File: src/rtl/de_ex_stage.sv
`timescale 1ns/1ps
// -----------------------------------------------------------------------------
// de_ex_stage
//
// Decode-to-execute pipeline register with operand resolution. Muxes the
// register-file, EX and MEM forwarded data into the final operands and
// registers them for execute. While execute back-pressures, the resolved
// operands are captured into per-source hold registers. A forwarded value
// therefore survives its producer leaving the forwarding window.
//
// Handshake: decode presents an instruction with de_valid. It is accepted
// (adv) only in a cycle where the dx slot is free, there is no load-use stall
// and no flush. Decode must keep the instruction stable while de_ready is 0.
// Execute consumes the dx contents in any cycle with dx_valid & ex_ready.
//
// Configuration macro: DE_STALL_COUNT_EN
//   defined   -> stall_count counts decode stall cycles, saturating.
//   undefined -> stall_count is tied to zero.
//
// Ports
//   clk, reset                 clock, synchronous active-high reset
//   de_valid, de_rs1/2, de_rd  decode instruction and register numbers
//   de_pc, de_imm, de_ctrl     decode PC, immediate, opaque control bundle
//   rf_rdata1/2                register-file read data
//   forward_rs1/2              forward selects (NOT / EX / MEM)
//   load_stall                 load-use hazard, hold decode
//   ex_fwd_data, mem_fwd_data  EX / MEM forwarded results
//   ex_ready                   execute accepts dx contents this cycle
//   flush                      kill decode instruction and dx register
//   de_ready                   decode may present a new instruction next cycle
//   dx_valid, dx_*             registered instruction for execute
//   stall_count                decode stall cycle counter
//   o_dbg_hold                 {source2, source1} hold FSM state (1 = HELD)
// -----------------------------------------------------------------------------
module de_ex_stage #(
  parameter int CTRL_W = 16
) (
  input  logic              clk,
  input  logic              reset,
  input  logic              de_valid,
  input  logic [4:0]        de_rs1,
  input  logic [4:0]        de_rs2,
  input  logic [4:0]        de_rd,
  input  logic [31:0]       de_pc,
  input  logic [31:0]       de_imm,
  input  logic [CTRL_W-1:0] de_ctrl,
  input  logic [31:0]       rf_rdata1,
  input  logic [31:0]       rf_rdata2,
  input  logic [1:0]        forward_rs1,
  input  logic [1:0]        forward_rs2,
  input  logic              load_stall,
  input  logic [31:0]       ex_fwd_data,
  input  logic [31:0]       mem_fwd_data,
  input  logic              ex_ready,
  input  logic              flush,
  output logic              de_ready,
  output logic              dx_valid,
  output logic [31:0]       dx_pc,
  output logic [31:0]       dx_imm,
  output logic [31:0]       dx_op1,
  output logic [31:0]       dx_op2,
  output logic [4:0]        dx_rd,
  output logic [CTRL_W-1:0] dx_ctrl,
  output logic [31:0]       stall_count,
  output logic [1:0]        o_dbg_hold
);

  localparam logic [1:0] NOT_FORWARDING = 2'b00;
  localparam logic [1:0] FORWARDING_EX  = 2'b01;
  localparam logic [1:0] FORWARDING_MEM = 2'b10;

  typedef enum logic {
    LIVE = 1'b0,
    HELD = 1'b1
  } hold_state_e;

  // Source register numbers are consumed by the forwarding unit upstream.
  logic w_unused_rs;
  assign w_unused_rs = ^{de_rs1, de_rs2};

  function automatic logic [31:0] fwd_mux(input logic [1:0]  sel,
                                          input logic [31:0] rf,
                                          input logic [31:0] ex,
                                          input logic [31:0] mem);
    logic [31:0] r;
    case (sel)
      NOT_FORWARDING: r = rf;
      FORWARDING_EX:  r = ex;
      FORWARDING_MEM: r = mem;
      default:        r = rf;  // unused encoding falls back to the RF
    endcase
    return r;
  endfunction

  function automatic hold_state_e hold_next(input hold_state_e cur,
                                            input logic        capture,
                                            input logic        release_h);
    hold_state_e n;
    n = cur;
    case (cur)
      LIVE:    if (capture)   n = HELD;
      HELD:    if (release_h) n = LIVE;
      default: n = LIVE;
    endcase
    return n;
  endfunction

  // ---------------------------------------------------------------------------
  // Registers
  // ---------------------------------------------------------------------------
  hold_state_e       r_hold1_state;
  hold_state_e       r_hold2_state;
  logic [31:0]       r_held1;
  logic [31:0]       r_held2;
  logic              r_dx_valid;
  logic [31:0]       r_dx_pc;
  logic [31:0]       r_dx_imm;
  logic [31:0]       r_dx_op1;
  logic [31:0]       r_dx_op2;
  logic [4:0]        r_dx_rd;
  logic [CTRL_W-1:0] r_dx_ctrl;

  // ---------------------------------------------------------------------------
  // Combinational control and operand resolution
  // ---------------------------------------------------------------------------
  logic        w_slot_free;
  logic        w_adv;
  logic        w_capture;
  logic        w_release;
  logic [31:0] w_fwd1;
  logic [31:0] w_fwd2;
  logic [31:0] w_op1;
  logic [31:0] w_op2;
  hold_state_e w_hold1_next;
  hold_state_e w_hold2_next;

  assign w_slot_free = ~r_dx_valid | ex_ready;
  assign w_adv       = de_valid & ~load_stall & w_slot_free & ~flush;
  assign de_ready    = ~de_valid | w_adv | flush;

  // Capture only on a pure back-pressure block: during load_stall the
  // forwarded load data is not valid yet, so it must not be latched.
  assign w_capture = de_valid & ~w_adv & ~flush & ~load_stall;
  assign w_release = w_adv | flush;

  assign w_fwd1 = fwd_mux(forward_rs1, rf_rdata1, ex_fwd_data, mem_fwd_data);
  assign w_fwd2 = fwd_mux(forward_rs2, rf_rdata2, ex_fwd_data, mem_fwd_data);
  assign w_op1  = (r_hold1_state == HELD) ? r_held1 : w_fwd1;
  assign w_op2  = (r_hold2_state == HELD) ? r_held2 : w_fwd2;

  always_comb begin
    w_hold1_next = r_hold1_state;
    w_hold2_next = r_hold2_state;
    w_hold1_next = hold_next(r_hold1_state, w_capture, w_release);
    w_hold2_next = hold_next(r_hold2_state, w_capture, w_release);
  end

  // ---------------------------------------------------------------------------
  // Hold FSM state and held values
  // ---------------------------------------------------------------------------
  always_ff @(posedge clk) begin
    if (reset) begin
      r_hold1_state <= LIVE;
      r_hold2_state <= LIVE;
    end else begin
      r_hold1_state <= w_hold1_next;
      r_hold2_state <= w_hold2_next;
    end
  end

  always_ff @(posedge clk) begin
    if (reset) begin
      r_held1 <= 32'd0;
      r_held2 <= 32'd0;
    end else begin
      if (r_hold1_state == LIVE && w_capture) r_held1 <= w_fwd1;
      if (r_hold2_state == LIVE && w_capture) r_held2 <= w_fwd2;
    end
  end

  // ---------------------------------------------------------------------------
  // dx register: flush > adv > ex_ready (consume or bubble) > hold
  // ---------------------------------------------------------------------------
  always_ff @(posedge clk) begin
    if (reset) begin
      r_dx_valid <= 1'b0;
      r_dx_pc    <= 32'd0;
      r_dx_imm   <= 32'd0;
      r_dx_op1   <= 32'd0;
      r_dx_op2   <= 32'd0;
      r_dx_rd    <= 5'd0;
      r_dx_ctrl  <= '0;
    end else if (flush) begin
      r_dx_valid <= 1'b0;
    end else if (w_adv) begin
      r_dx_valid <= 1'b1;
      r_dx_pc    <= de_pc;
      r_dx_imm   <= de_imm;
      r_dx_op1   <= w_op1;
      r_dx_op2   <= w_op2;
      r_dx_rd    <= de_rd;
      r_dx_ctrl  <= de_ctrl;
    end else if (ex_ready) begin
      r_dx_valid <= 1'b0;
    end
  end

  assign dx_valid = r_dx_valid;
  assign dx_pc    = r_dx_pc;
  assign dx_imm   = r_dx_imm;
  assign dx_op1   = r_dx_op1;
  assign dx_op2   = r_dx_op2;
  assign dx_rd    = r_dx_rd;
  assign dx_ctrl  = r_dx_ctrl;

  assign o_dbg_hold = {r_hold2_state == HELD, r_hold1_state == HELD};

  // ---------------------------------------------------------------------------
  // Decode stall counter
  // ---------------------------------------------------------------------------
`ifdef DE_STALL_COUNT_EN
  logic [31:0] r_stall_count;

  always_ff @(posedge clk) begin
    if (reset) begin
      r_stall_count <= 32'd0;
    end else if (de_valid & ~w_adv & ~flush && r_stall_count != 32'hFFFF_FFFF) begin
      r_stall_count <= r_stall_count + 32'd1;
    end
  end

  assign stall_count = r_stall_count;
`else
  assign stall_count = 32'd0;
`endif

endmodule

File: config.mk
export PLATFORM = ihp-sg13g2
export DESIGN_NAME = de_ex_stage
export DESIGN_NICKNAME = d
export VERILOG_FILES = /design/src/rtl/de_ex_stage.sv
export SDC_FILE = /design/constraint.sdc
export NUM_CORES = 1
export LEC_CHECK = 0
export ABC_CLOCK_PERIOD_IN_PS = 1380
export BUFFER_PORTS_ARGS = -buffer_cell sg13g2_buf_2
export CORE_UTILIZATION = 35
export DETAILED_ROUTE_END_ITERATION = 6
export PLACE_DENSITY_LB_ADDON = 0.12
export REMOVE_ABC_BUFFERS = 1
export SYNTH_ARGS = -nofsm -noshare
export SYNTH_HDL_FRONTEND = slang
export SYNTH_SLANG_ARGS = --single-unit
File: constraint.sdc
create_clock -name clk -period 1.38 [get_ports clk]
set_input_delay 0.207 -clock clk [delete_from_list [all_inputs] [get_ports clk]]
set_output_delay 0.207 -clock clk [all_outputs]
set_load 0.05 [all_outputs]
Yosys cells after proc, flatten, opt, wreduce, memory -nomap -nowiden
Index checks and enable logic that the tools add are counted.
{"block": "totals", "regBits": 216, "inputBits": 233, "word_cells": 47}
{"block": "classes", "eq_ne": 4, "n_mux": 10, "bitwise": 17, "n_reduce_logical": 5}
{"op": "case mux 32 bit (2 select lines)", "n": 2}
{"op": "2-to-1 mux 32 bit", "n": 2}
{"op": "NOT 1 bit", "n": 7}
{"op": "AND 1 bit", "n": 6}
{"op": "== test 2 x 1 -> 1 bit, second input constant", "n": 2}
{"op": "== test 2 bit, second input constant", "n": 2}
{"op": "2-to-1 mux 1 bit", "n": 4}
{"op": "bitwise OR 1 bit", "n": 4}
{"op": "case mux 1 bit (2 select lines)", "n": 2}
{"op": "logical AND 1 bit", "n": 2}
{"op": "AND reduction 2 bit", "n": 1}
{"op": "nonzero test 2 bit", "n": 1}
{"op": "OR reduction 2 bit", "n": 1}

Logic depth before layout (Yosys ltp)
Gate-level depths: netlist of the first run.
{"block": "logic_depth", "word_depth": 10, "mapped_depth": 8}

Worst setup path before layout of the first run
No wires, ideal clock.
{"block": "synth_path", "path_kind": "register to output", "start": "register r_dx_valid (netlist: dx_valid)", "end": "output de_ready", "arrival_ps": 1126, "slack_ps": 47, "path_stages_with_launch": 8, "n_path_buf": 4, "cell_sequence": "dfrbpq_1 > nand2b_1 > buf_8 > nand3b_1 > buf_4 > buf_8 > buf_2 > nand2_1"}
{"block": "synth_via", "elab_chain_len": 6}
{"element": "start, declared", "line": "115", "source": "logic r_dx_valid;"}
{"element": "start signal, assigned", "line": "186", "source": "r_dx_valid <= 1'b0;"}
{"element": "start signal, assigned", "line": "194", "source": "r_dx_valid <= 1'b0;"}
{"element": "start signal, assigned", "line": "196", "source": "r_dx_valid <= 1'b1;"}
{"element": "NOT 1 bit", "line": "137", "source": "assign w_slot_free = ~r_dx_valid | ex_ready;"}
{"element": "bitwise OR 1 bit", "line": "137"}
{"element": "AND 1 bit (2 in series)", "line": "138", "source": "assign w_adv = de_valid & ~load_stall & w_slot_free & ~flush;"}
{"element": "bitwise OR 1 bit (2 in series)", "line": "139", "source": "assign de_ready = ~de_valid | w_adv | flush;"}
{"element": "end, declared", "line": "56", "source": "output logic de_ready,"}
Every way passes these cells.

Worst setup path after layout of the first run
{"block": "layout_path", "start": "register r_hold1_state", "end": "output o_dbg_hold[0]"}
{"element": "start, declared", "line": "111", "source": "hold_state_e r_hold1_state;"}
{"element": "start signal, assigned", "line": "166", "source": "r_hold1_state <= w_hold1_next;"}
{"element": "end, declared", "line": "65", "source": "output logic [1:0] o_dbg_hold"}
No word-level cell between the ends.

==> impl_metrics.env, run 1 <==
export IMPL_run_status="finished clean"
export IMPL_hpwl_um=45770
export IMPL_antenna_left=0
export IMPL_detail_route_wl_per_cell_um=28.05
export IMPL_dieArea_sq_um=83170
export IMPL_hold_viol=0
export IMPL_metal2_length_um=26750
export IMPL_dr_pass1_iters=4
export IMPL_avgSynthCellArea_sq_um=17.60
export IMPL_ctsHoldBuffers=0
export IMPL_antenna_found_initial=0
export IMPL_tightest_slew_ns=0.2215
export IMPL_cts_root_buf="buf_8"
export IMPL_clk_latency_ns=0.31
export IMPL_cts_tree="built"
export IMPL_syn_inst=1277
export IMPL_seq_area_frac_synth_pct=47.09
export IMPL_drv_cap=0
export IMPL_fin_nets=2205
export IMPL_preCtsSetupSlack_ns=-0.1609
export IMPL_path_clk_slew_ns=0.03
export IMPL_wirelength_um=55280
export IMPL_synth_xor_area_share_pct=0
export IMPL_synth_compound_area_share_pct=14.23
export IMPL_synth_area_leader_cell="dfrbpq_1"
export IMPL_synth_seq_cells=216
export IMPL_r2r_setup_slack_ns=0.17
export IMPL_p_per_area_nw_per_um2=535.9
export IMPL_ys_warn_count=1
export IMPL_drv_fanout=0
export IMPL_cts_buffers=32
export IMPL_cts_htree_levels=2
export IMPL_cts_num_sinks=216
export IMPL_period_share_pct=89.50
export IMPL_yosys_cell_types_count=25
export IMPL_synth_top_cell_area_share_pct=47.09
export IMPL_synth_area_sq_um=22470
export IMPL_power_leakage_uw=2.281
export IMPL_via_count=10314
export IMPL_critPathKind="reg2out"
export IMPL_cp_end_kind="output port"
export IMPL_routed_wl_metal4_um=231
export IMPL_rows=66
export IMPL_synthSimpleGateAreaFrac_pct=14.05
export IMPL_grt_pass1_vias=11155
export IMPL_setup_viol=0
export IMPL_syn2layout_area_growth_pct=30.45
export IMPL_crit_arrival_ns=1.03
export IMPL_grt_max_degree=9
export IMPL_synth_comb_area_leader="multiplexers"
export IMPL_route_detailed_drc=0
export IMPL_cp_start_kind="flop"
export IMPL_hold_path_class="in2reg"
export IMPL_diodes=0
export IMPL_drive_above_1_share_pct=32.93
export IMPL_slew_violations=0
export IMPL_finalPower_uw=15710
export IMPL_peakVddDrop_mv=44.53
export IMPL_die_h_um=288.4
export IMPL_initial_core_util_pct=35.61
export IMPL_synthTopCellsByArea="dfrbpq_1 47%, mux2_1 12%, nand2_1 7.7%"
export IMPL_io_pins=418
export IMPL_clock_fmax_ghz=0.8097
export IMPL_portBuffers=375
export IMPL_core_area_sq_um=63110
export IMPL_tapCellCount=0
export IMPL_overflow=0
export IMPL_chipWidth_um=288.4
export IMPL_wl_metal3_um=28290
export IMPL_setup_ws_ns=0.1449
export IMPL_grt_pass1_wl_um=81300
export IMPL_grt_usage_pct=8.361
export IMPL_required_ns=1.17
export IMPL_place_gp_congestion=0.5916
export IMPL_finalClockSkew_ns=0.01042
export IMPL_synthMuxAreaShare_pct=15.81
export IMPL_rsz0062_at_grt="false"
export IMPL_first_iter_violations=403
export IMPL_clockBufferDepth=3
export IMPL_relSlewSlack_pct=91.16
export IMPL_final_fill_count=3787
export IMPL_critPathMaxFanout=8
export IMPL_final_min_clock_period_ns=1.235
export IMPL_vias_per_cell=5.233
==> cells by family (layout without fill, tap and decap cells) <==
family	count (synthesis)	count (layout)
other cells	2	248
buf+inv	210	658
flops	216	216
mux	192	192
simple gates	379	379
compound gates	278	278
==> synthesized netlist by cell type <==
cell type	n
nand2_1	239
dfrbpq_1	216
a21oi_1	154
mux2_1	154
buf_1	70
nand2b_1	65
a221oi_1	64
inv_1	64
a21oi_2	60
nand2_2	60
mux2_2	38
buf_2	32
buf_4	26
buf_8	17
nor2b_1	3
nor3_1	3
nor2_1	2
nor4_2	2
or4_1	2
buf_16	1
nand2b_2	1
nand3b_1	1
or2_2	1
tiehi	1
tielo	1
==> report_power, final <==
part | internal, uW | switching [uW]
clock network | 3200 | 1860
registers | 8700 | 61.7
logic | 789 | 1090
==> path summary, 6_finish.rpt <==
path / start / end / cells past startpoint
max reg2reg: dx_valid$_SDFFE_PP0P_ / dx_pc[1]$_SDFFE_PP0P_ / 10
max: r_hold1_state$_SDFF_PP0_ / o_dbg_hold[0] / 3
min: de_ctrl[9] / dx_ctrl[9]$_SDFFE_PP0P_ / 3
min reg2reg: dx_imm[2]$_SDFFE_PP0P_ / dx_imm[2]$_SDFFE_PP0P_ / 2
==> cell type report <==
class | count | area, sq um | area share [%]
inverters | 64 | 348.4 | 1.188
multi-input cells | 849 | 9914 | 33.82
tie cells | 248 | 1800 | 6.140
clock buffers | 33 | 1388 | 4.735
repair buffers | 561 | 5284 | 18.02
flip-flops and latches | 216 | 10580 | 36.10
==> cells in the final DEF (no fill, tap or decap) <==
cell type | netlist | final
a221oi_1 | 64 | 64
buf_4 | 26 | 21
nor3_1 | 3 | 2
tiehi | 1 | 216
nand3b_1 | 1 | 1
mux2_2 | 38 | 38
buf_8 | 17 | 24
dfrbpq_1 | 216 | 216
mux2_1 | 154 | 154
buf_16 | 1 | 28
nor2b_1 | 3 | 3
nand2b_2 | 1 | 1
buf_1 | 70 | 108
a21oi_1 | 154 | 154
buf_2 | 32 | 413
nor2_1 | 2 | 2
nor3_2 | 0 | 1
nor4_2 | 2 | 2
nand2b_1 | 65 | 65
nand2_1 | 239 | 239
tielo | 1 | 32
or4_1 | 2 | 2
or2_2 | 1 | 1
a21oi_2 | 60 | 60
inv_1 | 64 | 64
nand2_2 | 60 | 60
==> through the flow <==
stage,hold WS [ns],std cells,utilization (%),TNS [ns],cell area (sq um)
after floorplan,0.2569,1377,-,-593.40,22640
after global placement,0.2835,1933,44.18,0,27880
after detailed placement,0.2873,1936,44.21,-1.034,27900
after CTS,0.03180,1969,46.41,0,29290
after global routing,0.02359,1971,46.45,0,29320
final,0.06275,1971,46.45,0,29320
==> sequential cells by signal, indices dropped and copies added (netlist names) <==
name / count
dx_op1: 32
r_held2: 32
dx_rd: 5
dx_op2: 32
dx_valid: 1
dx_ctrl: 16
r_held1: 32
r_hold2_state: 1
dx_pc: 32
dx_imm: 32
r_hold1_state: 1
==> metal layers <==
metal   part of all wire (%)  GRT usage [%]  vias up
Metal5                     0              0        -
Metal4                  0.42              0        0
Metal3                    51          15.59       25
Metal2                    48          17.99     4650
Metal1                     -              -     5639
==> worst max-delay path, stage by stage, from the launching register on <==
cell,delay (ns)
dfrbpq_1,0.23
buf_2,0.18
buf_2,0.15
buf_2,0.16
==> timing repair <==
action,in CTS,in global routing
setup buffers,0,2
setup endpoints to repair,1,10
resized for setup,1,3
Power figures use the tool's default switching activity.
==> inputs of run 2 (changes only) <==
--- a/config.mk
+++ b/config.mk
@@ -9,6 +9,7 @@
 export BUFFER_PORTS_ARGS = -buffer_cell sg13g2_buf_2
 export CORE_UTILIZATION = 35
 export DETAILED_ROUTE_END_ITERATION = 6
+export HOLD_SLACK_MARGIN = 0.1
 export PLACE_DENSITY_LB_ADDON = 0.12
 export REMOVE_ABC_BUFFERS = 1
 export SYNTH_ARGS = -nofsm -noshare
==> impl_metrics.env, run 2 (same netlist as run 1, synthesis figures left out) <==
export IMPL_route_detailed_drc=0
export IMPL_drv_fanout=0
export IMPL_setup_viol=0
export IMPL_cts_htree_levels=2
export IMPL_r2r_cells=10
export IMPL_clockBufferDepth=3
export IMPL_core_area_sq_um=63110
export IMPL_via_count=10696
export IMPL_drv_cap=0
export IMPL_clock_fmax_ghz=0.8109
export IMPL_cp_end_kind="output port"
export IMPL_setup_ws_ns=0.1468
export IMPL_die_h_um=288.4
export IMPL_place_inst=1936
export IMPL_dieArea_sq_um=83170
export IMPL_whs_path_depth=2
export IMPL_finish_utilization_pct=48.68
export IMPL_tapCellCount=0
export IMPL_p_per_area_nw_per_um2=516.2
export IMPL_chipWidth_um=288.4
export IMPL_final_cell_mix="413 x buf_2, 239 x nand2_1, 216 x dfrbpq_1, 216 x tiehi"
export IMPL_detail_route_wl_per_cell_um=27.69
export IMPL_cts_tree="built"
export IMPL_rows=66
export IMPL_cts_root_buf="buf_8"
export IMPL_fin_nets=2291
export IMPL_syn2layout_area_growth_pct=36.69
export IMPL_relSlewSlack_pct=91.19
export IMPL_required_ns=1.17
export IMPL_finalClockSkew_ns=0.01054
export IMPL_critPathMaxFanout=8
export IMPL_preCtsSetupSlack_ns=-0.1609
export IMPL_diodes=0
export IMPL_hpwl_um=45770
export IMPL_critPathKind="reg2out"
export IMPL_antenna_left=0
export IMPL_dr_pass1_iters=4
export IMPL_slew_violations=0
export IMPL_vias_per_cell=5.200
export IMPL_place_gp_congestion=0.5916
export IMPL_portBuffers=375
export IMPL_grt_max_degree=9
export IMPL_peakVddDrop_mv=44.58
export IMPL_initial_core_util_pct=35.61
export IMPL_grt_pass1_wl_um=83820
export IMPL_path_clk_slew_ns=0.03
export IMPL_power_leakage_uw=2.228
export IMPL_layout_commonest_cell="buf_2"
export IMPL_crit_arrival_ns=1.03
export IMPL_final_min_clock_period_ns=1.233
export IMPL_drive_above_1_share_pct=31.55
export IMPL_grt_usage_pct=8.586
export IMPL_grt_pass1_vias=11529
export IMPL_run_status="finished clean"
export IMPL_cts_num_sinks=216
export IMPL_post_layout_nonfiller_instances=2057
export IMPL_overflow=0
export IMPL_antenna_found_initial=0
export IMPL_hold_path_class="in2reg"
export IMPL_cts_buffers=32
export IMPL_rsz0062_at_grt="false"
export IMPL_hold_viol=0
export IMPL_cp_start_kind="flop"
export IMPL_first_iter_violations=471
export IMPL_clk_latency_ns=0.31
export IMPL_tightest_slew_ns=0.2209
export IMPL_wirelength_um=56950
export IMPL_io_pins=418
export IMPL_period_share_pct=89.36
[run 2: repair_timing]
item                                   CTS  global route
setup endpoints to repair                1            10
cloned                                   0             0
gates resized for setup                  1             3
setup buffers                            0             2
hold buffers                            86             0
endpoints found under the hold margin   86             0
[run 2: layer usage]
layer   vias to the layer above  part of all wire, %  global-route usage, %  wire length (um)
Metal3                       53                   51                  15.76             28770
Metal2                     4831                   49                  18.79             27770
Metal4                        0                 0.72                      0               409
Metal5                        -                    0                      0                 0
Metal1                     5812                    -                      -                 -
[run 2: worst paths after layout]
| check | startpoint | to | slack [ns] |
|---|---|---|---|
| max | r_hold1_state$_SDFF_PP0_ | o_dbg_hold[0] | 0.15 |
| min | reset | r_held1[7]$_SDFFE_PP0P_ | 0.14 |
| max reg2reg | dx_valid$_SDFFE_PP0P_ | dx_pc[1]$_SDFFE_PP0P_ | 0.17 |
| min reg2reg | dx_imm[2]$_SDFFE_PP0P_ | dx_imm[2]$_SDFFE_PP0P_ | 0.29 |
[run 2: per-stage QoR]
step	TNS, ns	hold WS, ns	total power (uW)	area (sq um)
final	0	0.1410	15860	30720
after global routing	0	0.1088	16350	30720
after CTS	0	0.1034	15960	30690
after detailed placement	-1.034	0.2873	10720	27900
after global placement	0	0.2835	10700	27880
after floorplan	-593.40	0.2569	9964	22640
[run 2: final cells by class]
cell class                 instances  area, sq um
fill                            3669        32390
inverter                          64        348.4
timing repair buffer             647         6688
sequential                       216        10580
clock buffer                      33         1388
tie                              248         1800
multi-input combinational        849         9914
[run 2: worst max-delay path: stages (launching register included)]
cell and delay, ns:
dfrbpq_1 0.23, buf_2 0.18, buf_2 0.15, buf_2 0.16
[run 2: power breakdown]
part / internal [uW] / switching (uW)
logic: 919 / 1120
clock network: 3200 / 1860
registers: 8700 / 61.6
total: 12800 / 3040
==> inputs of run 3 (changes only) <==
--- a/config.mk
+++ b/config.mk
@@ -5,9 +5,10 @@
 export SDC_FILE = /design/constraint.sdc
 export NUM_CORES = 1
 export LEC_CHECK = 0
-export ABC_CLOCK_PERIOD_IN_PS = 1380
+export ABC_CLOCK_PERIOD_IN_PS = 1100
 export BUFFER_PORTS_ARGS = -buffer_cell sg13g2_buf_2
 export CORE_UTILIZATION = 35
+export CTS_BUF_LIST = sg13g2_buf_2
 export DETAILED_ROUTE_END_ITERATION = 6
 export HOLD_SLACK_MARGIN = 0.1
 export PLACE_DENSITY_LB_ADDON = 0.12
==> constraint.sdc (replaced) <==
create_clock -name clk -period 1.1 [get_ports clk]
set_input_delay 0.165 -clock clk [delete_from_list [all_inputs] [get_ports clk]]
set_output_delay 0.165 -clock clk [all_outputs]
set_load 0.05 [all_outputs]
==> impl_metrics.env, run 3 (same netlist as run 1, synthesis figures left out) <==
export IMPL_run_status="complete, but fails checks"
export IMPL_failed_checks="setup timing"
export IMPL_r2r_cells=8
export IMPL_grt_max_degree=9
export IMPL_overflow=0
export IMPL_cts_tree="built"
export IMPL_post_layout_nonfiller_instances=2322
export IMPL_worstReg2RegEnd="dx_op2[3]$_SDFFE_PP0P_"
export IMPL_drive_above_1_share_pct=33.76
export IMPL_rsz0062_at_grt="true"
export IMPL_drv_fanout=0
export IMPL_required_ns=0.94
export IMPL_rows=66
export IMPL_cts_num_sinks=216
export IMPL_hold_path_class="in2reg"
export IMPL_wirelength_um=61710
export IMPL_hold_viol=0
export IMPL_whs_path_depth=5
export IMPL_tightest_slew_ns=0.2233
export IMPL_vias_per_cell=5.076
export IMPL_setup_viol=54
export IMPL_critPathMaxFanout=2
export IMPL_portBuffers=375
export IMPL_via_count=11787
export IMPL_clock_fmax_ghz=0.7414
export IMPL_die_h_um=288.4
export IMPL_grt_pass1_vias=12277
export IMPL_antenna_found_initial=1
export IMPL_cp_start_kind="flop"
export IMPL_io_pins=418
export IMPL_antenna_left=0
export IMPL_tapCellCount=0
export IMPL_clk_latency_ns=0.49
export IMPL_crit_path_max_incr_delay_ns=0.20
export IMPL_setup_ws_ns=-0.2489
export IMPL_crit_top_cell="buf_8"
export IMPL_grt_pass1_wl_um=87850
export IMPL_peakVddDrop_mv=6.106
export IMPL_finalClockSkew_ns=0.04202
export IMPL_r2r_setup_slack_ns=-0.18
export IMPL_hpwl_um=46590
export IMPL_final_fill_count=3477
export IMPL_cts_htree_levels=3
export IMPL_slowest_stage="dfrbpq_2"
export IMPL_initial_core_util_pct=35.61
export IMPL_cp_end_kind="output port"
export IMPL_core_area_sq_um=63110
export IMPL_drv_cap=0
export IMPL_detail_route_wl_per_cell_um=26.57
export IMPL_period_share_pct=122.6
export IMPL_finalPower_uw=17470
export IMPL_dr_pass1_iters=5
export IMPL_power_leakage_uw=2.047
export IMPL_crit_arrival_ns=1.18
export IMPL_final_min_clock_period_ns=1.349
export IMPL_chipWidth_um=288.4
export IMPL_cts_root_buf="buf_2"
export IMPL_hp_start="ex_fwd_data[28]"
export IMPL_grt_usage_pct=9.009
export IMPL_relSlewSlack_pct=91.09
export IMPL_layout_commonest_cell="buf_2"
export IMPL_fin_nets=2535
export IMPL_cts_buffers=64
export IMPL_path_clk_slew_ns=0.06
export IMPL_slew_violations=0
export IMPL_place_gp_congestion=0.5929
export IMPL_critPathKind="reg2out"
export IMPL_min_to="dx_op2[28]$_SDFFE_PP0P_"
export IMPL_clockBufferDepth=3
export IMPL_route_detailed_drc=0
export IMPL_cp_top_family="buffers and inverters"
export IMPL_final_cell_mix="426 x buf_2, 249 x dlygate4sd3_1, 220 x nand2_1, 216 x tiehi, 207 x dfrbpq_1"
export IMPL_place_inst=1972
export IMPL_regArea_sq_um=10600
export IMPL_first_iter_violations=558
export IMPL_p_per_area_nw_per_um2=503.1
export IMPL_crit_chain="nand2b_2, nand3b_1, buf_8, buf_16, nand2_2, buf_8"
export IMPL_r2r_start="dx_valid$_SDFFE_PP0P_"
export IMPL_worst_path_buf_inv=3
export IMPL_syn2layout_area_growth_pct=54.56
export IMPL_dieArea_sq_um=83170
export IMPL_diodes=0
export IMPL_multiInputGateArea_sq_um=10050
run 3: cell types whose count changed in the layout (fill, tap and decap cells not counted), moves of 11 or more:
| cell | before | now |
|---|---|---|
| buf_2 | 413 | 426 |
| dlygate4sd3_1 | 86 | 249 |
| buf_8 | 24 | 74 |
| buf_4 | 21 | 68 |
| nand2_1 | 239 | 220 |
| nand2_2 | 60 | 79 |
| inv_1 | 64 | 82 |
| buf_1 | 108 | 97 |
| a21oi_2 | 60 | 71 |
| buf_16 | 28 | 10 |
| a21oi_1 | 154 | 143 |
run 3: stage by stage:
stage                     TNS [ns]  utilization [%]  worst slack (ns)  hold WS [ns]  cell area [sq um]
after global placement      -3.678            45.38          -0.06262        0.2837              28640
after floorplan            -654.12                -            -4.480        0.2149              22640
after detailed placement    -5.564            45.39          -0.07397        0.2881              28640
after global routing        -14.97            55.04           -0.3662        0.1024              34730
final                       -6.259            55.04           -0.2489        0.1471              34730
after CTS                   -13.49            50.68           -0.2611        0.1009              31980
run 3: worst max-delay path by stage:
stage                          startpoint                      end  slack, ns  cells past startpoint
floorplan           dx_valid$_SDFFE_PP0P_                 de_ready      -4.48                      3
CTS                 dx_valid$_SDFFE_PP0P_                 de_ready      -0.26                      6
global route        dx_valid$_SDFFE_PP0P_                 de_ready      -0.37                      6
finish              dx_valid$_SDFFE_PP0P_                 de_ready      -0.25                      6
detailed placement               de_valid  dx_op2[20]$_SDFFE_PP0P_      -0.07                      7
global placement                    flush  dx_imm[22]$_SDFFE_PP0P_      -0.06                      8
run 3: power breakdown:
group	internal (uW)	switching, uW
Sequential	10800	92.5
Clock	1210	2090
Combinational	1730	1510
run 3: cell type report:
cell class	instances	share of cell area, %
inverters	64	1.003
repair buffers	859	32.33
clock inverters	21	0.3448
tie cells	248	5.182
flip-flops and latches	216	30.51
multi-input cells	849	28.93
clock buffers	65	1.698
run 3: worst register-to-register path: stages, from the launching register on:
cell and delay (ns):
dfrbpq_2 0.20, nand2b_2 0.06, nand3b_1 0.08, buf_8 0.09
buf_1 0.18, buf_4 0.18, buf_2 0.11, a21oi_1 0.04
a221oi_1 0.15
run 3: repair_timing:
action | CTS | global route
endpoints found under the setup margin | 27 | 266
hold buffers | 116 | 133
resized for setup | 85 | 102
setup buffers | 21 | 5
pin swaps | 33 | 2
endpoints found under the hold margin | 115 | 71
run 3: layer usage:
metal	GRT usage [%]	wire length (um)
Metal2	20.19	31210
Metal3	16.16	29750
Metal4	0	728
Metal5	0	14
